--- config.mk ---
export PLATFORM = ihp-sg13g2
export DESIGN_NAME = if_fetch_unit
export DESIGN_NICKNAME = d
export VERILOG_FILES = /design/src/rtl/if_fetch_unit.sv
export SDC_FILE = /design/constraint.sdc
export NUM_CORES = 1
export LEC_CHECK = 0
export BUFFER_PORTS_ARGS = -buffer_cell sg13g2_buf_2
export CAP_MARGIN = 15
export CORE_UTILIZATION = 28
export CTS_BUF_LIST = sg13g2_buf_16
export CTS_CLUSTER_SIZE = 5
export DETAILED_ROUTE_END_ITERATION = 12
export SKIP_LAST_GASP = 1
export SYNTH_ARGS = -nofsm -noshare
export SYNTH_HDL_FRONTEND = slang
export SYNTH_SLANG_ARGS = --single-unit
--- constraint.sdc ---
create_clock -name clk_i -period 3.6 [get_ports clk_i]
set_input_delay 0 -clock clk_i [delete_from_list [all_inputs] [get_ports clk_i]]
set_output_delay 0 -clock clk_i [all_outputs]
set_load 0.02 [all_outputs]
--- src/rtl/if_fetch_unit.sv ---
`default_nettype none
// ============================================================================
// Module   : if_fetch_unit
// Purpose  : Instruction-fetch stage. Owns the PC, runs a req/ready handshake
//            to a variable-latency instruction memory, and presents the
//            {PC+4, instruction} pair to the IF/ID pipeline register. A
//            one-entry skid buffer absorbs a response that lands while decode
//            is stalled. Redirects are honoured even while a request is in
//            flight, in which case the in-flight response is discarded.
// Ports    : clk_i, rst_i (async, active-high)
//            stall_i          decode stall (also IF/ID Keep)
//            redirect_i       branch/jump taken
//            redirect_pc_i    redirect target, bits [1:0] forced to 00
//            imem_req_o       memory request
//            imem_addr_o      memory request address
//            imem_ready_i     memory response valid
//            imem_data_i      memory response word
//            pcp4_o / inst_o  offered PC+4 / instruction
//            valid_o          slot holds an instruction
//            flush_o          IF/ID Reset
//            fetch_cnt_o      instructions consumed downstream
// Revision : 1.0  initial release
// ============================================================================
module if_fetch_unit #(
  parameter logic [31:0] RESET_PC = 32'h0000_0000
) (
  input  logic        clk_i,
  input  logic        rst_i,
  input  logic        stall_i,
  input  logic        redirect_i,
  input  logic [31:0] redirect_pc_i,
  output logic        imem_req_o,
  output logic [31:0] imem_addr_o,
  input  logic        imem_ready_i,
  input  logic [31:0] imem_data_i,
  output logic [31:0] pcp4_o,
  output logic [31:0] inst_o,
  output logic        valid_o,
  output logic        flush_o,
  output logic [31:0] fetch_cnt_o
);

  typedef enum logic [1:0] {
    S_IDLE    = 2'd0,
    S_REQ     = 2'd1,
    S_STALLED = 2'd2,
    S_DISCARD = 2'd3
  } state_t;

  state_t      state_q, state_d;
  logic [31:0] pc_q, pc_d;
  logic [31:0] old_addr_q, old_addr_d;
  logic        valid_q, valid_d;
  logic [31:0] inst_q, inst_d;
  logic [31:0] pcp4_q, pcp4_d;
  logic [31:0] skid_inst_q, skid_inst_d;
  logic [31:0] skid_pcp4_q, skid_pcp4_d;
  logic [31:0] fetch_cnt_q, fetch_cnt_d;

  logic [31:0] pc_plus4;
  logic [31:0] redirect_target;
  logic        consume;
  logic        accept;
  logic        unused_redirect_lsbs;

  assign pc_plus4        = pc_q + 32'd4;
  assign redirect_target = {redirect_pc_i[31:2], 2'b00};
  assign unused_redirect_lsbs = ^redirect_pc_i[1:0];

  // A redirect flushes IF/ID, so the slot content is killed rather than
  // handed downstream on that edge.
  assign consume = valid_q & ~stall_i & ~redirect_i;
  assign accept  = ~valid_q | consume;

  // Request interface decodes state only; DISCARD keeps the old address on
  // the bus because an issued request may not be withdrawn.
  assign imem_req_o  = (state_q == S_REQ) || (state_q == S_DISCARD);
  assign imem_addr_o = (state_q == S_DISCARD) ? old_addr_q : pc_q;

  assign flush_o     = redirect_i | (~valid_q & ~stall_i);
  assign valid_o     = valid_q;
  assign inst_o      = inst_q;
  assign pcp4_o      = pcp4_q;
  assign fetch_cnt_o = fetch_cnt_q;

  always_comb begin
    state_d     = state_q;
    pc_d        = pc_q;
    old_addr_d  = old_addr_q;
    valid_d     = valid_q;
    inst_d      = inst_q;
    pcp4_d      = pcp4_q;
    skid_inst_d = skid_inst_q;
    skid_pcp4_d = skid_pcp4_q;
    fetch_cnt_d = fetch_cnt_q;

    if (consume) begin
      fetch_cnt_d = fetch_cnt_q + 32'd1;
      valid_d     = 1'b0;
    end

    if (redirect_i) begin
      valid_d     = 1'b0;
      skid_inst_d = 32'd0;
      skid_pcp4_d = 32'd0;
      pc_d        = redirect_target;
      unique case (state_q)
        S_REQ: begin
          if (!imem_ready_i) begin
            old_addr_d = pc_q;
            state_d    = S_DISCARD;
          end else begin
            state_d    = S_REQ;
          end
        end
        // The outstanding response may retire on this same edge; in that
        // case nothing is left to discard.
        S_DISCARD: state_d = imem_ready_i ? S_REQ : S_DISCARD;
        default:   state_d = S_REQ;
      endcase
    end else begin
      unique case (state_q)
        S_IDLE: state_d = S_REQ;
        S_REQ: begin
          if (imem_ready_i) begin
            pc_d = pc_plus4;
            if (accept) begin
              valid_d = 1'b1;
              inst_d  = imem_data_i;
              pcp4_d  = pc_plus4;
            end else begin
              skid_inst_d = imem_data_i;
              skid_pcp4_d = pc_plus4;
              state_d     = S_STALLED;
            end
          end
        end
        S_STALLED: begin
          if (consume) begin
            valid_d = 1'b1;
            inst_d  = skid_inst_q;
            pcp4_d  = skid_pcp4_q;
            state_d = S_REQ;
          end
        end
        S_DISCARD: begin
          if (imem_ready_i) state_d = S_REQ;
        end
        default: state_d = S_IDLE;
      endcase
    end
  end

  always_ff @(posedge clk_i or posedge rst_i) begin
    if (rst_i) begin
      state_q     <= S_IDLE;
      pc_q        <= RESET_PC;
      old_addr_q  <= RESET_PC;
      valid_q     <= 1'b0;
      inst_q      <= 32'd0;
      pcp4_q      <= 32'd0;
      skid_inst_q <= 32'd0;
      skid_pcp4_q <= 32'd0;
      fetch_cnt_q <= 32'd0;
    end else begin
      state_q     <= state_d;
      pc_q        <= pc_d;
      old_addr_q  <= old_addr_d;
      valid_q     <= valid_d;
      inst_q      <= inst_d;
      pcp4_q      <= pcp4_d;
      skid_inst_q <= skid_inst_d;
      skid_pcp4_q <= skid_pcp4_d;
      fetch_cnt_q <= fetch_cnt_d;
    end
  end

endmodule
`default_nettype wire

-- Word-level counts from Yosys, hierarchy flattened
Cells that the tools add are included.
- reduce and logical (&&, ||, !) cells: 11
- add/sub/neg operators: 2
- mux-type cells: 34
- bitwise logic cells: 9
- equality and inequality tests: 11
- operator list (kind ; count):
    32-bit 2-to-1 mux ; 18
    32-bit case mux with 2 select lines ; 2
    32-bit by 1-bit adder with 32-bit output, second input constant ; 1
    32-bit by 3-bit adder with 32-bit output, second input constant ; 1
    2-bit 2-to-1 mux ; 7
    3-bit != test, second input constant ; 4
    2-bit != test, second input constant ; 4
    2-bit case mux with 4 select lines ; 1
    3-bit AND reduction ; 2
    2-bit nonzero test ; 3
    1-bit 2-to-1 mux ; 5
    5-bit AND reduction ; 1
    2-bit equality test, second input constant ; 2
    1-bit inverter ; 4
    4-bit AND reduction ; 1
    1-bit bitwise AND ; 3
    2-bit by 1-bit equality test with 1-bit output, second input constant ; 1
    2-bit zero test ; 1
    1-bit OR ; 2
    1-bit case mux with 2 select lines ; 1
    2-bit AND reduction ; 1
    2-bit OR reduction ; 1
    1-bit logical OR ; 1
- bits of input ports: 69
- word-level logic and storage cells: 76
- register bits: 227

-- Longest topological paths before layout
Gate-level depths: netlist (run 1).
- depth in word-level cells: 8
- gate-level depth with buffers: 10

-- Worst setup path after synthesis (run 1)
Ideal clock, no wire load.
- path kind: reg2reg
- from: reg pc_q[2]
- to: reg pc_q[24]
- path buffers: 5
- arrival time: 1.203 ns
- path slack: 2.269 ns
- setup time: 0.128 ns
- stages on the path, launching flop included: 11
- path through: dfrbpq_1 > buf_16 > and4_1 > buf_8 > and4_1 > buf_8 > buf_16 > buf_16 > nand4_1 > xor2_1 > o21ai_1
- word-level cells in the longest chain between the ends: 4
- RTL lines (what ; line ; RTL):
    start, declared ; 51 ; logic [31:0] pc_q, pc_d;
    start signal, assigned ; 167 ; pc_q <= pc_d;
    32-bit by 3-bit adder with 32-bit output ; 66 ; assign pc_plus4 = pc_q + 32'd4;
    32-bit 2-to-1 mux ; 125 ; if (imem_ready_i) begin
    32-bit 2-to-1 mux ; 122 ; unique case (state_q)
    32-bit 2-to-1 mux ; 102 ; if (redirect_i) begin
Every way passes these cells. The select of a mux whose other input is x is not followed.
A chain may end at the register's enable or synchronous reset.

-- Final worst setup path (run 1)
- from: reg state_q[1]
- to: reg inst_q[30], in the netlist inst_o[30]
- word-level cells in the longest chain between the ends: 3
- RTL lines (what ; line ; RTL):
    start, declared ; 50 ; state_t state_q, state_d;
    start signal, assigned ; 166 ; state_q <= state_d;
    2-bit by 1-bit equality test with 1-bit output or 2-bit equality test (tied branches) ; 122 ;
    2-bit != test (no line) or 2-bit nonzero test (tied branches) ; n/a ;
    5-bit AND reduction (no line) ; n/a ;
    end signal, assigned ; 170 ; inst_q <= inst_d;
    end, declared ; 54 ; logic [31:0] inst_q, inst_d;
Parallel ways exist; a longest one is shown, timed or not.

==> flow_summary.yaml, run 1 <==
drt:
  wl_per_cell_um: 30.0
  ant_nets: 0
  drt-initial-drc-count: 398
  wl_metal4_um: 525
  wl_metal3_mm: 21.3
  routed_via_density: 6.10
  postRouteWirelength_mm: 45.0
  wl_metal2_mm: 23.2
  vias: 9165
  first_pass_iters: 4
  drc: 0
critical_path:
  critical_path_class: "flop to flop"
  ff2ff_path_depth: 10
  cp.arrival_ns: 2.26
  regToRegStartpoint: "state_q[1]"
  cp_slowest_cell: "dfrbpq_1"
  cp_max_fo: 8
  required_ns: 3.74
  start_kind: "flop"
  rrSetupSlack_ns: 1.48
  path_common_cell: "buf_1"
  timing.rr.end: "inst_o[30]"
  crit_chain: "nand3b_1 -> buf_1 -> a21o_1 -> buf_1 -> buf_1 -> buf_1 -> buf_1 -> buf_1 -> nand2_1 -> o21ai_1"
  cp-end-kind: "flop"
  critPathMaxStageDelay_ns: 0.25
clocking:
  cts_root_buf: "buf_16"
  post_cts_resize_count: 0
  cts_buffers: 54
  cts_setup_buffers: 0
  htree_levels: 3
  cts_tree: "built"
  clk_path_buf_depth: 3
  clock_latency_ns: 0.27
  path_clk_slew_ns: 0.02
  clock_sinks: 221
run_status:
  status: "completed"
place:
  dp_hpwl_mm: 34.5
  port_buffers: 195
  routabilityCongestion: 0.507
sta:
  fin_tns_setup_ns: 0
  setup_viol: 0
  slew_violations: 0
  worstMarginPinSlew_ns: 0.516
  timing.slew.headroom: 0.794
  rsz0062_at_grt: "no"
  min_period_ns: 2.12
  hold_viol_final: 0
  fin_skew_ns: 0.00649
  fmax_mhz: 472
  finalCritPeriodShare: 0.588
  fanout_violations: 0
  hold_ws_ns: 0.0582
logic_synthesis:
  yosys_register_bits: 221
  syn_area_mm2: 0.0207
  syn_avg_cell_area_um2: 17.7
  synth_warnings: 1
  synth.distinct_cells: 34
  yosysSeqAreaShare: 0.523
  syn_inst: 1166
floorplan:
  die_area_mm2: 0.0941
  n_tap_cell: 0
  rows: 71
  die_w_um: 307
  core_area_mm2: 0.0728
  die_y_um: 307
  io_pins: 200
  start_util: 0.284
pwr:
  power_density_mw_per_mm2: 312
  power_uw: 8000
  worst_ir_drop_vdd_v: 0.00439
  p_leak_uw: 3.14
global_routing:
  antenna_found_initial: 0
  grt_max_degree: 9
  grt_usage: 0.0620
  grt_pass1_wl_mm: 68.4
  first_global_vias: 9711
  gr-total-overflow: 0
worst_hold_path:
  hold_class: "input port to flop"
  hold_end: "state_q[0]"
  hold_path.startpoint: "stall_i"
  worstHoldPathCells: 3
job:
  cap_violations: 0
finish:
  final_nets: 1568
  drive_above_1_share: 0.178
  area_growth_pct: 24.0
  antenna_cells: 0
-- synthesized netlist by cell type --
master / number / area [um^2]
or2_1: 2 / 18.1
o21ai_1: 119 / 1080
dfrbpq_1: 221 / 10800
xor2_1: 33 / 479
nor4_1: 3 / 32.7
mux2_2: 2 / 39.9
nand2_1: 184 / 1340
nor4_2: 5 / 109
nor3_1: 13 / 118
or3_1: 4 / 50.8
xnor2_1: 56 / 813
inv_1: 12 / 65.3
nand3b_1: 2 / 25.4
nand4_1: 52 / 566
buf_1: 61 / 443
nor2b_1: 6 / 54.4
or4_1: 13 / 189
buf_8: 21 / 495
nor3_2: 3 / 49.0
tielo: 1 / 7.26
nor2_2: 1 / 10.9
nand2b_1: 2 / 18.1
buf_2: 29 / 263
nor2_1: 46 / 334
a21oi_1: 103 / 934
and4_1: 8 / 116
and2_1: 44 / 399
a21o_1: 4 / 50.8
and3_1: 12 / 152
nand3_1: 34 / 308
buf_4: 13 / 189
mux2_1: 53 / 962
nor2b_2: 1 / 12.7
buf_16: 3 / 136
-- state kept, by name, indices dropped and copies added, names as in the netlist, 2 cells and up --
signal,cells
fetch_cnt_o,32
skid_inst_q,32
skid_pcp4_q,31
pcp4_o,31
inst_o,32
old_addr_q,30
pc_q,30
state_q,2
-- power breakdown --
group | switching [uW] | internal (uW)
Clock | 921 | 2300
Combinational | 510 | 389
Sequential | 140 | 3740
Total | 1570 | 6420
-- timing repair --
action                                  in CTS  in global routing
endpoints found under the hold margin       99                  0
hold buffers                                67                  0
endpoints found under the setup margin       0                  0
-- per-layer routing --
metal   GRT usage  up-vias  share of wire
Metal1          -     4808              -
Metal2      0.147     4239           0.52
Metal3      0.105      118           0.47
Metal4          0        0          0.012
Metal5          0        -              0
-- critical path: cells and delay by family (launching register included) --
kind                   cells  cell delay (ns)
buffers and inverters      6             1.22
AO/OA/AOI/OAI              2             0.27
flip-flops                 1             0.25
AND/OR/NAND/NOR            2             0.24
-- cells by family after synthesis --
kind of cell,share of synthesized area
compound gates,0.0998
xor+xnor,0.0625
buf+inv,0.0769
flops,0.523
mux,0.0484
other cells,0.000351
simple gates,0.189
-- metrics by stage --
step	cell area, um^2	std cells	setup slack [ns]	util
floorplan	20700	1167	1.50	-
global placement	22000	1376	1.52	0.302
detailed placement	22000	1376	1.46	0.302
CTS	25700	1502	1.46	0.352
global route	25700	1502	1.26	0.352
finish	25700	1502	1.48	0.352
-- area by class of cell --
class | count | area [um^2]
clock inverters | 2 | 16.3
inverters | 12 | 67.1
multi-input cells | 805 | 8260
tie cells | 2 | 14.5
clock buffers | 57 | 2590
repair buffers | 403 | 3890
fillers | 4568 | 47100
flip-flops and latches | 221 | 10800
-- placed cells by master (no fill, tap or decap), drive strengths merged --
cell type,Yosys,layout
nor3,16,16
nand3,34,34
nand2b,2,2
a21oi,103,103
dlygate4sd3,0,67
mux2,55,55
inv,12,14
o21ai,119,119
and4,8,8
or4,13,13
nor4,8,8
or3,4,4
tielo,1,2
dfrbpq,221,221
and3,12,12
buf,127,393
or2,2,2
nand4,52,52
nand2,184,184
nand3b,2,2
and2,44,44
xor2,33,33
xnor2,56,56
a21o,4,4
nor2b,7,7
nor2,47,47
-- worst max-delay path by stage --
stage / from / cells past startpoint / slack (ns) / to
floorplan: rst_i / 1 / 1.50 / fetch_cnt_o[0]
global placement: state_q[1] / 10 / 1.52 / inst_o[24]
detailed placement: state_q[1] / 10 / 1.46 / inst_o[30]
CTS: state_q[1] / 10 / 1.46 / inst_o[30]
global route: state_q[1] / 10 / 1.26 / inst_o[24]
finish: state_q[1] / 10 / 1.48 / inst_o[30]
No activity file was read; power rests on OpenSTA's default activity.
==> run 2: changes to the inputs <==
Settings changed: ABC_AREA set to 1.
Clock period 3.6 ns to 2.16 ns, I/O delays scaled along.
==> run 2 against run 1 <==
  * Power grew 110%
  * Critical path depth grew 6
  * Clock power grew 67%
  * Global-route usage grew 0.56 points
  * Maximum frequency shrank 0.31%
  * Clock skew grew 0.0022 ns
  * Sequential share of layout area grew 1.2 points
  * Register-to-register slack lost 1.4 ns
  * Setup slack lost 1.4 ns
==> flow_summary.yaml, run 2 <==
finish:
  final_common_cell: "dfrbpq_1"
  antenna_cells: 0
  mostFrequentLayoutCells: "218 x dfrbpq_1, 211 x buf_2, 159 x nand2_1, 152 x o21ai_1, 149 x buf_1"
  layoutNonFillerInstCount: 1584
  final_nets: 1650
  layout.cell_area.non_filler_mm2: 0.0250
  drive_above_1_share: 0.193
  area_growth_pct: 32.9
critical_path:
  cp_slowest_cell: "dfrbpq_2"
  cp-end-kind: "flop"
  critical_path_class: "flop to flop"
  crit_chain: "nand2_2 -> nor3_2 -> nand4_1 -> nor3_2 -> nand4_1 -> buf_2 -> nor3_2 -> nand3_1 -> nor3_2 -> nand3_1 -> nor3_2 -> buf_8 -> nand3_1 -> nand2_2 -> nand3_1 -> nand2_1"
  cp_max_fo: 8
  critPathMaxStageDelay_ns: 0.18
  required_ns: 2.31
  cp.arrival_ns: 2.27
  start_kind: "flop"
  path_common_cell: "nor3_2"
clocking:
  cts_buffers: 54
  htree_levels: 3
  clock_sinks: 221
  clock_latency_ns: 0.27
  cts_root_buf: "buf_16"
  path_clk_slew_ns: 0.02
  cts_tree: "built"
  clk_path_buf_depth: 3
pwr:
  power_frac_seq: 0.464
  p_leak_uw: 2.78
  p_clk_frac: 0.324
  worst_ir_drop_vdd_v: 0.0140
  swShare: 0.254
  internal_power_uw: 12400
  power_density_mw_per_mm2: 664
  power_uw: 16600
  pwr-share-comb: 0.212
  p_sw_uw: 4220
place:
  dp_hpwl_mm: 34.8
  dpl_cell_area_mm2: 0.0212
  port_buffers: 195
  routabilityCongestion: 0.542
  placedCellCount: 1451
sta:
  timing.slew.headroom: 0.819
  worstMarginPinSlew_ns: 0.453
  fin_skew_ns: 0.00872
  min_period_ns: 2.12
  hold_viol_final: 0
  fanout_violations: 0
  slew_violations: 0
  finalCritPeriodShare: 0.983
  rsz0062_at_grt: "yes"
  fmax_mhz: 471
  setup_viol: 0
floorplan:
  start_util: 0.283
  n_tap_cell: 0
  rows: 68
  io_pins: 200
  die_y_um: 294
  die_area_mm2: 0.0865
  die_w_um: 294
  core_area_mm2: 0.0665
drt:
  wl_metal3_mm: 20.2
  first_pass_iters: 4
  wl_metal2_mm: 24.4
  routed_via_density: 5.83
  wl_per_cell_um: 28.6
  drt-initial-drc-count: 448
  vias: 9242
  wl_metal4_um: 763
  postRouteWirelength_mm: 45.4
  drc: 0
  ant_nets: 0
global_routing:
  grt_usage: 0.0677
  antenna_found_initial: 0
  first_global_vias: 9660
  gr-total-overflow: 0
  grt_pass1_wl_mm: 68.3
  grt_max_degree: 9
logic_synthesis:
  synth_top_flop_cell: "dfrbpq_1"
  syn_avg_cell_area_um2: 16.0
  yosysSeqAreaShare: 0.576
  synth_top_area_frac: 0.576
  syn_area_mm2: 0.0188
  synth_warnings: 1
  synth.distinct_cells: 27
  yosys-top-cells-area: "dfrbpq_1 58%, o21ai_1 7.3%, nand2_1 6.4%"
  syn_inst: 1176
  yosys.cell_count.top_type: "dfrbpq_1"
  synthTopCellsByCount: "221 x dfrbpq_1, 165 x nand2_1, 152 x o21ai_1, 134 x nor2_1, 120 x a21oi_1"
  yosys.area.top_type: "dfrbpq_1"
  yosys_register_bits: 221
worst_hold_path:
  hold_class: "input port to asynchronous set/reset pin"
job:
  cap_violations: 0
run_status:
  status: "completed"
[run 2: cell types whose count changed after synthesis, sizes merged, moves of 38 or more]
cell,previous run,this run
and2,44,2
nand4,52,3
buf,127,79
nor2,47,134
inv,12,116
a22oi,0,38
mux2,55,2
[run 2: worst max-delay path, delay by kind of cell (launching register included)]
kind / cells / cell delay [ns]
buf+inv: 2 / 0.26
simple gates: 14 / 1.57
flops: 1 / 0.18
[run 2: through the flow]
| step | setup TNS, ns | hold WS [ns] | worst slack, ns | utilization |
|---|---|---|---|---|
| global route | -2.54 | 0.0316 | -0.147 | 0.376 |
| detailed placement | 0 | 0.188 | 0.00580 | 0.319 |
| floorplan | 0 | 0.106 | 0.00715 | - |
| global placement | 0 | 0.182 | 0.0922 | 0.319 |
| finish | 0 | 0.0536 | 0.0370 | 0.376 |
| CTS | 0 | 0.0162 | 0.0354 | 0.374 |
[run 2: worst paths after layout]
| path | from | endpoint | slack (ns) | cells past startpoint |
|---|---|---|---|---|
| setup / recovery | pc_q[3] | pc_q[30] | 0.04 | 16 |
| hold reg to reg | skid_pcp4_q[1] | skid_pcp4_q[1] | 0.27 | 1 |
| max in group asynchronous | rst_i | pcp4_o[15] | 1.34 | 6 |
| hold / removal | rst_i | skid_inst_q[0] | 0.05 | 2 |
| setup reg to reg | pc_q[3] | pc_q[30] | 0.04 | 16 |
| min in group clk_i | redirect_i | valid_o | 0.07 | 3 |
[run 2: power groups by stage]
stage	clock (uW)	combinational, uW	sequential (uW)
4_1_cts	5430	3560	7700
2_1_floorplan	0	1700	7970
3_5_place_dp	0	3460	7730
5_1_grt	5610	3910	7810
3_3_place_gp	0	3410	7710
6_report	5370	3510	7700
[run 2: cell type report]
cell class                 instances  area, um^2
clock buffer                      57        2590
clock inverter                     2        16.3
fill                            4135       41500
inverter                         116         639
multi-input combinational        759        6780
sequential                       221       10800
tie                                2        14.5
timing repair buffer             427        4110
[run 2: layer usage]
metal / up-vias / global-route usage / share of wire
Metal1: 4863 / - / -
Metal2: 4244 / 0.163 / 0.54
Metal3: 135 / 0.111 / 0.45
Metal4: 0 / 0.00118 / 0.017
Metal5: - / 0 / 0
[run 2: cells by family after synthesis]
logic type	synth area share
AOI/OAI and AO/OA	0.155
DFF	0.576
and+or+nand+nor	0.170
xor gates and xnor gates	0.0309
muxes	0.00193
other	0.000386
buffers and inverters	0.0656
[run 2: what timing repair did]
item,4_1_cts,5_1_grt
setup buffers,1,10
hold buffers,63,0
endpoints found under the hold margin,95,0
resized for setup,0,17
pin swaps,1,6
endpoints found under the setup margin,10,25
==> run 3: changes to the inputs <==
Settings changed: HOLD_SLACK_MARGIN set to 0.15.
==> run 3 against run 2 <==
  * Routed wire length is 0.42% higher
  * Global-route usage about the same
  * Final cell count grew 0.57%
  * Sequential share of layout area decreased by 0.25 points
  * Hold slack better by 0.13 ns
  * Critical path depth unchanged
  * First-iteration DRC count grew 3.1%
  * Sequential cell count did not move
  * Utilization rose by 0.22 points
  * Critical path type unchanged
  * Critical endpoint unchanged
==> flow_summary.yaml, run 3 (synthesis gave the netlist of run 2 again) <==
drt:
  postRouteWirelength_mm: 45.5
  first_pass_iters: 5
  drt-initial-drc-count: 462
  vias: 9303
  routed_via_density: 5.84
  ant_nets: 0
  wl_per_cell_um: 28.6
  drc: 0
pwr:
  power_density_mw_per_mm2: 661
  power_uw: 16600
  p_leak_uw: 2.78
  worst_ir_drop_vdd_v: 0.0121
worst_hold_path:
  hold_class: "input port to flop"
job:
  cap_violations: 0
finish:
  layoutNonFillerInstCount: 1593
  area_growth_pct: 33.7
  utilization: 0.378
  final_nets: 1659
  drive_above_1_share: 0.191
  mostFrequentLayoutCells: "218 x dfrbpq_1, 211 x buf_2, 159 x nand2_1, 152 x o21ai_1, 149 x buf_1"
  antenna_cells: 0
  final_common_cell: "dfrbpq_1"
critical_path:
  start_kind: "flop"
  cp_max_fo: 8
  cp-end-kind: "flop"
  critical_path_class: "flop to flop"
  cp.arrival_ns: 2.28
  required_ns: 2.31
clocking:
  cts_tree: "built"
  htree_levels: 3
  clk_path_buf_depth: 3
  clock_latency_ns: 0.27
  cts_buffers: 54
  clock_sinks: 221
  path_clk_slew_ns: 0.02
  cts_root_buf: "buf_16"
global_routing:
  antenna_found_initial: 0
  grt_max_degree: 9
  grt_pass1_wl_mm: 68.6
  grt_use_metal3: 0.111
  grt.busiest_layer: "Metal2"
  grt_usage: 0.0679
  first_global_vias: 9705
  metal4_usage: 0.00118
  metal2_usage: 0.164
  gr-total-overflow: 0
floorplan:
  die_y_um: 294
  start_util: 0.283
  die_area_mm2: 0.0865
  core_area_mm2: 0.0665
  rows: 68
  die_w_um: 294
  n_tap_cell: 0
  io_pins: 200
run_status:
  status: "completed"
sta:
  setup_viol: 0
  fin_skew_ns: 0.00855
  timing.slew.headroom: 0.821
  hold_ws_ns: 0.181
  slew_violations: 0
  finalCritPeriodShare: 0.985
  fmax_mhz: 470
  min_period_ns: 2.13
  worstMarginPinSlew_ns: 0.450
  rsz0062_at_grt: "yes"
  fin_tns_setup_ns: 0
  hold_viol_final: 0
  fanout_violations: 0
place:
  placedCellCount: 1451
  port_buffers: 195
  routabilityCongestion: 0.542
  dp_hpwl_mm: 34.8
run 3: area by class of cell:
| cell class | instances | area, um^2 |
|---|---|---|
| fill | 4127 | 41400 |
| sequential | 221 | 10800 |
| multi-input combinational | 759 | 6780 |
| timing repair buffer | 436 | 4260 |
| clock buffer | 57 | 2590 |
| inverter | 116 | 639 |
| clock inverter | 2 | 16.3 |
| tie | 2 | 14.5 |
run 3: final timing paths:
kind                           startpoint        endpoint  slack [ns]  depth (start not counted)
setup / recovery                  pc_q[3]        pc_q[30]        0.03                         16
hold / removal                    stall_i  fetch_cnt_o[0]        0.18                          4
setup reg to reg                  pc_q[3]        pc_q[30]        0.03                         16
hold reg to reg            skid_pcp4_q[1]  skid_pcp4_q[1]        0.27                          1
max in group asynchronous           rst_i      pcp4_o[15]        0.96                          7
min in group asynchronous           rst_i  skid_inst_q[0]        0.43                          3
run 3: repair_timing:
item	4_1_cts	5_1_grt
setup endpoints to repair	10	25
hold buffers	72	0
cloned	0	0
setup buffers	1	10
pin swaps	1	6
gates resized for setup	0	17
endpoints found under the hold margin	102	0
run 3: power breakdown:
group	switching [uW]	total, uW	internal (uW)
logic	2240	3540	1300
clock network	1540	5370	3830
registers	448	7700	7260
total	4220	16600	12400
run 3: routing by layer:
layer / vias up / wire, um
Metal5: - / 0
Metal4: 0 / 892
Metal3: 155 / 20300
Metal2: 4261 / 24400
Metal1: 4887 / -
run 3: through the flow:
step	setup slack (ns)	cell area, um^2
6_report	0.0317	25100
4_1_cts	0.0384	25000
5_1_grt	-0.147	25100
2_1_floorplan	0.00715	18800
3_5_place_dp	0.00580	21200
3_3_place_gp	0.0922	21200
run 3: critical path: stages (launching register included):
cell and delay [ns]:
dfrbpq_2 0.18, nand2_2 0.06, nor3_2 0.09, nand4_1 0.17, nor3_2 0.14, nand4_1 0.12, buf_2 0.13, nor3_2 0.11
nand3_1 0.15, nor3_2 0.13, nand3_1 0.15, nor3_2 0.17, buf_8 0.13, nand3_1 0.11, nand2_2 0.05, nand3_1 0.08
nand2_1 0.04
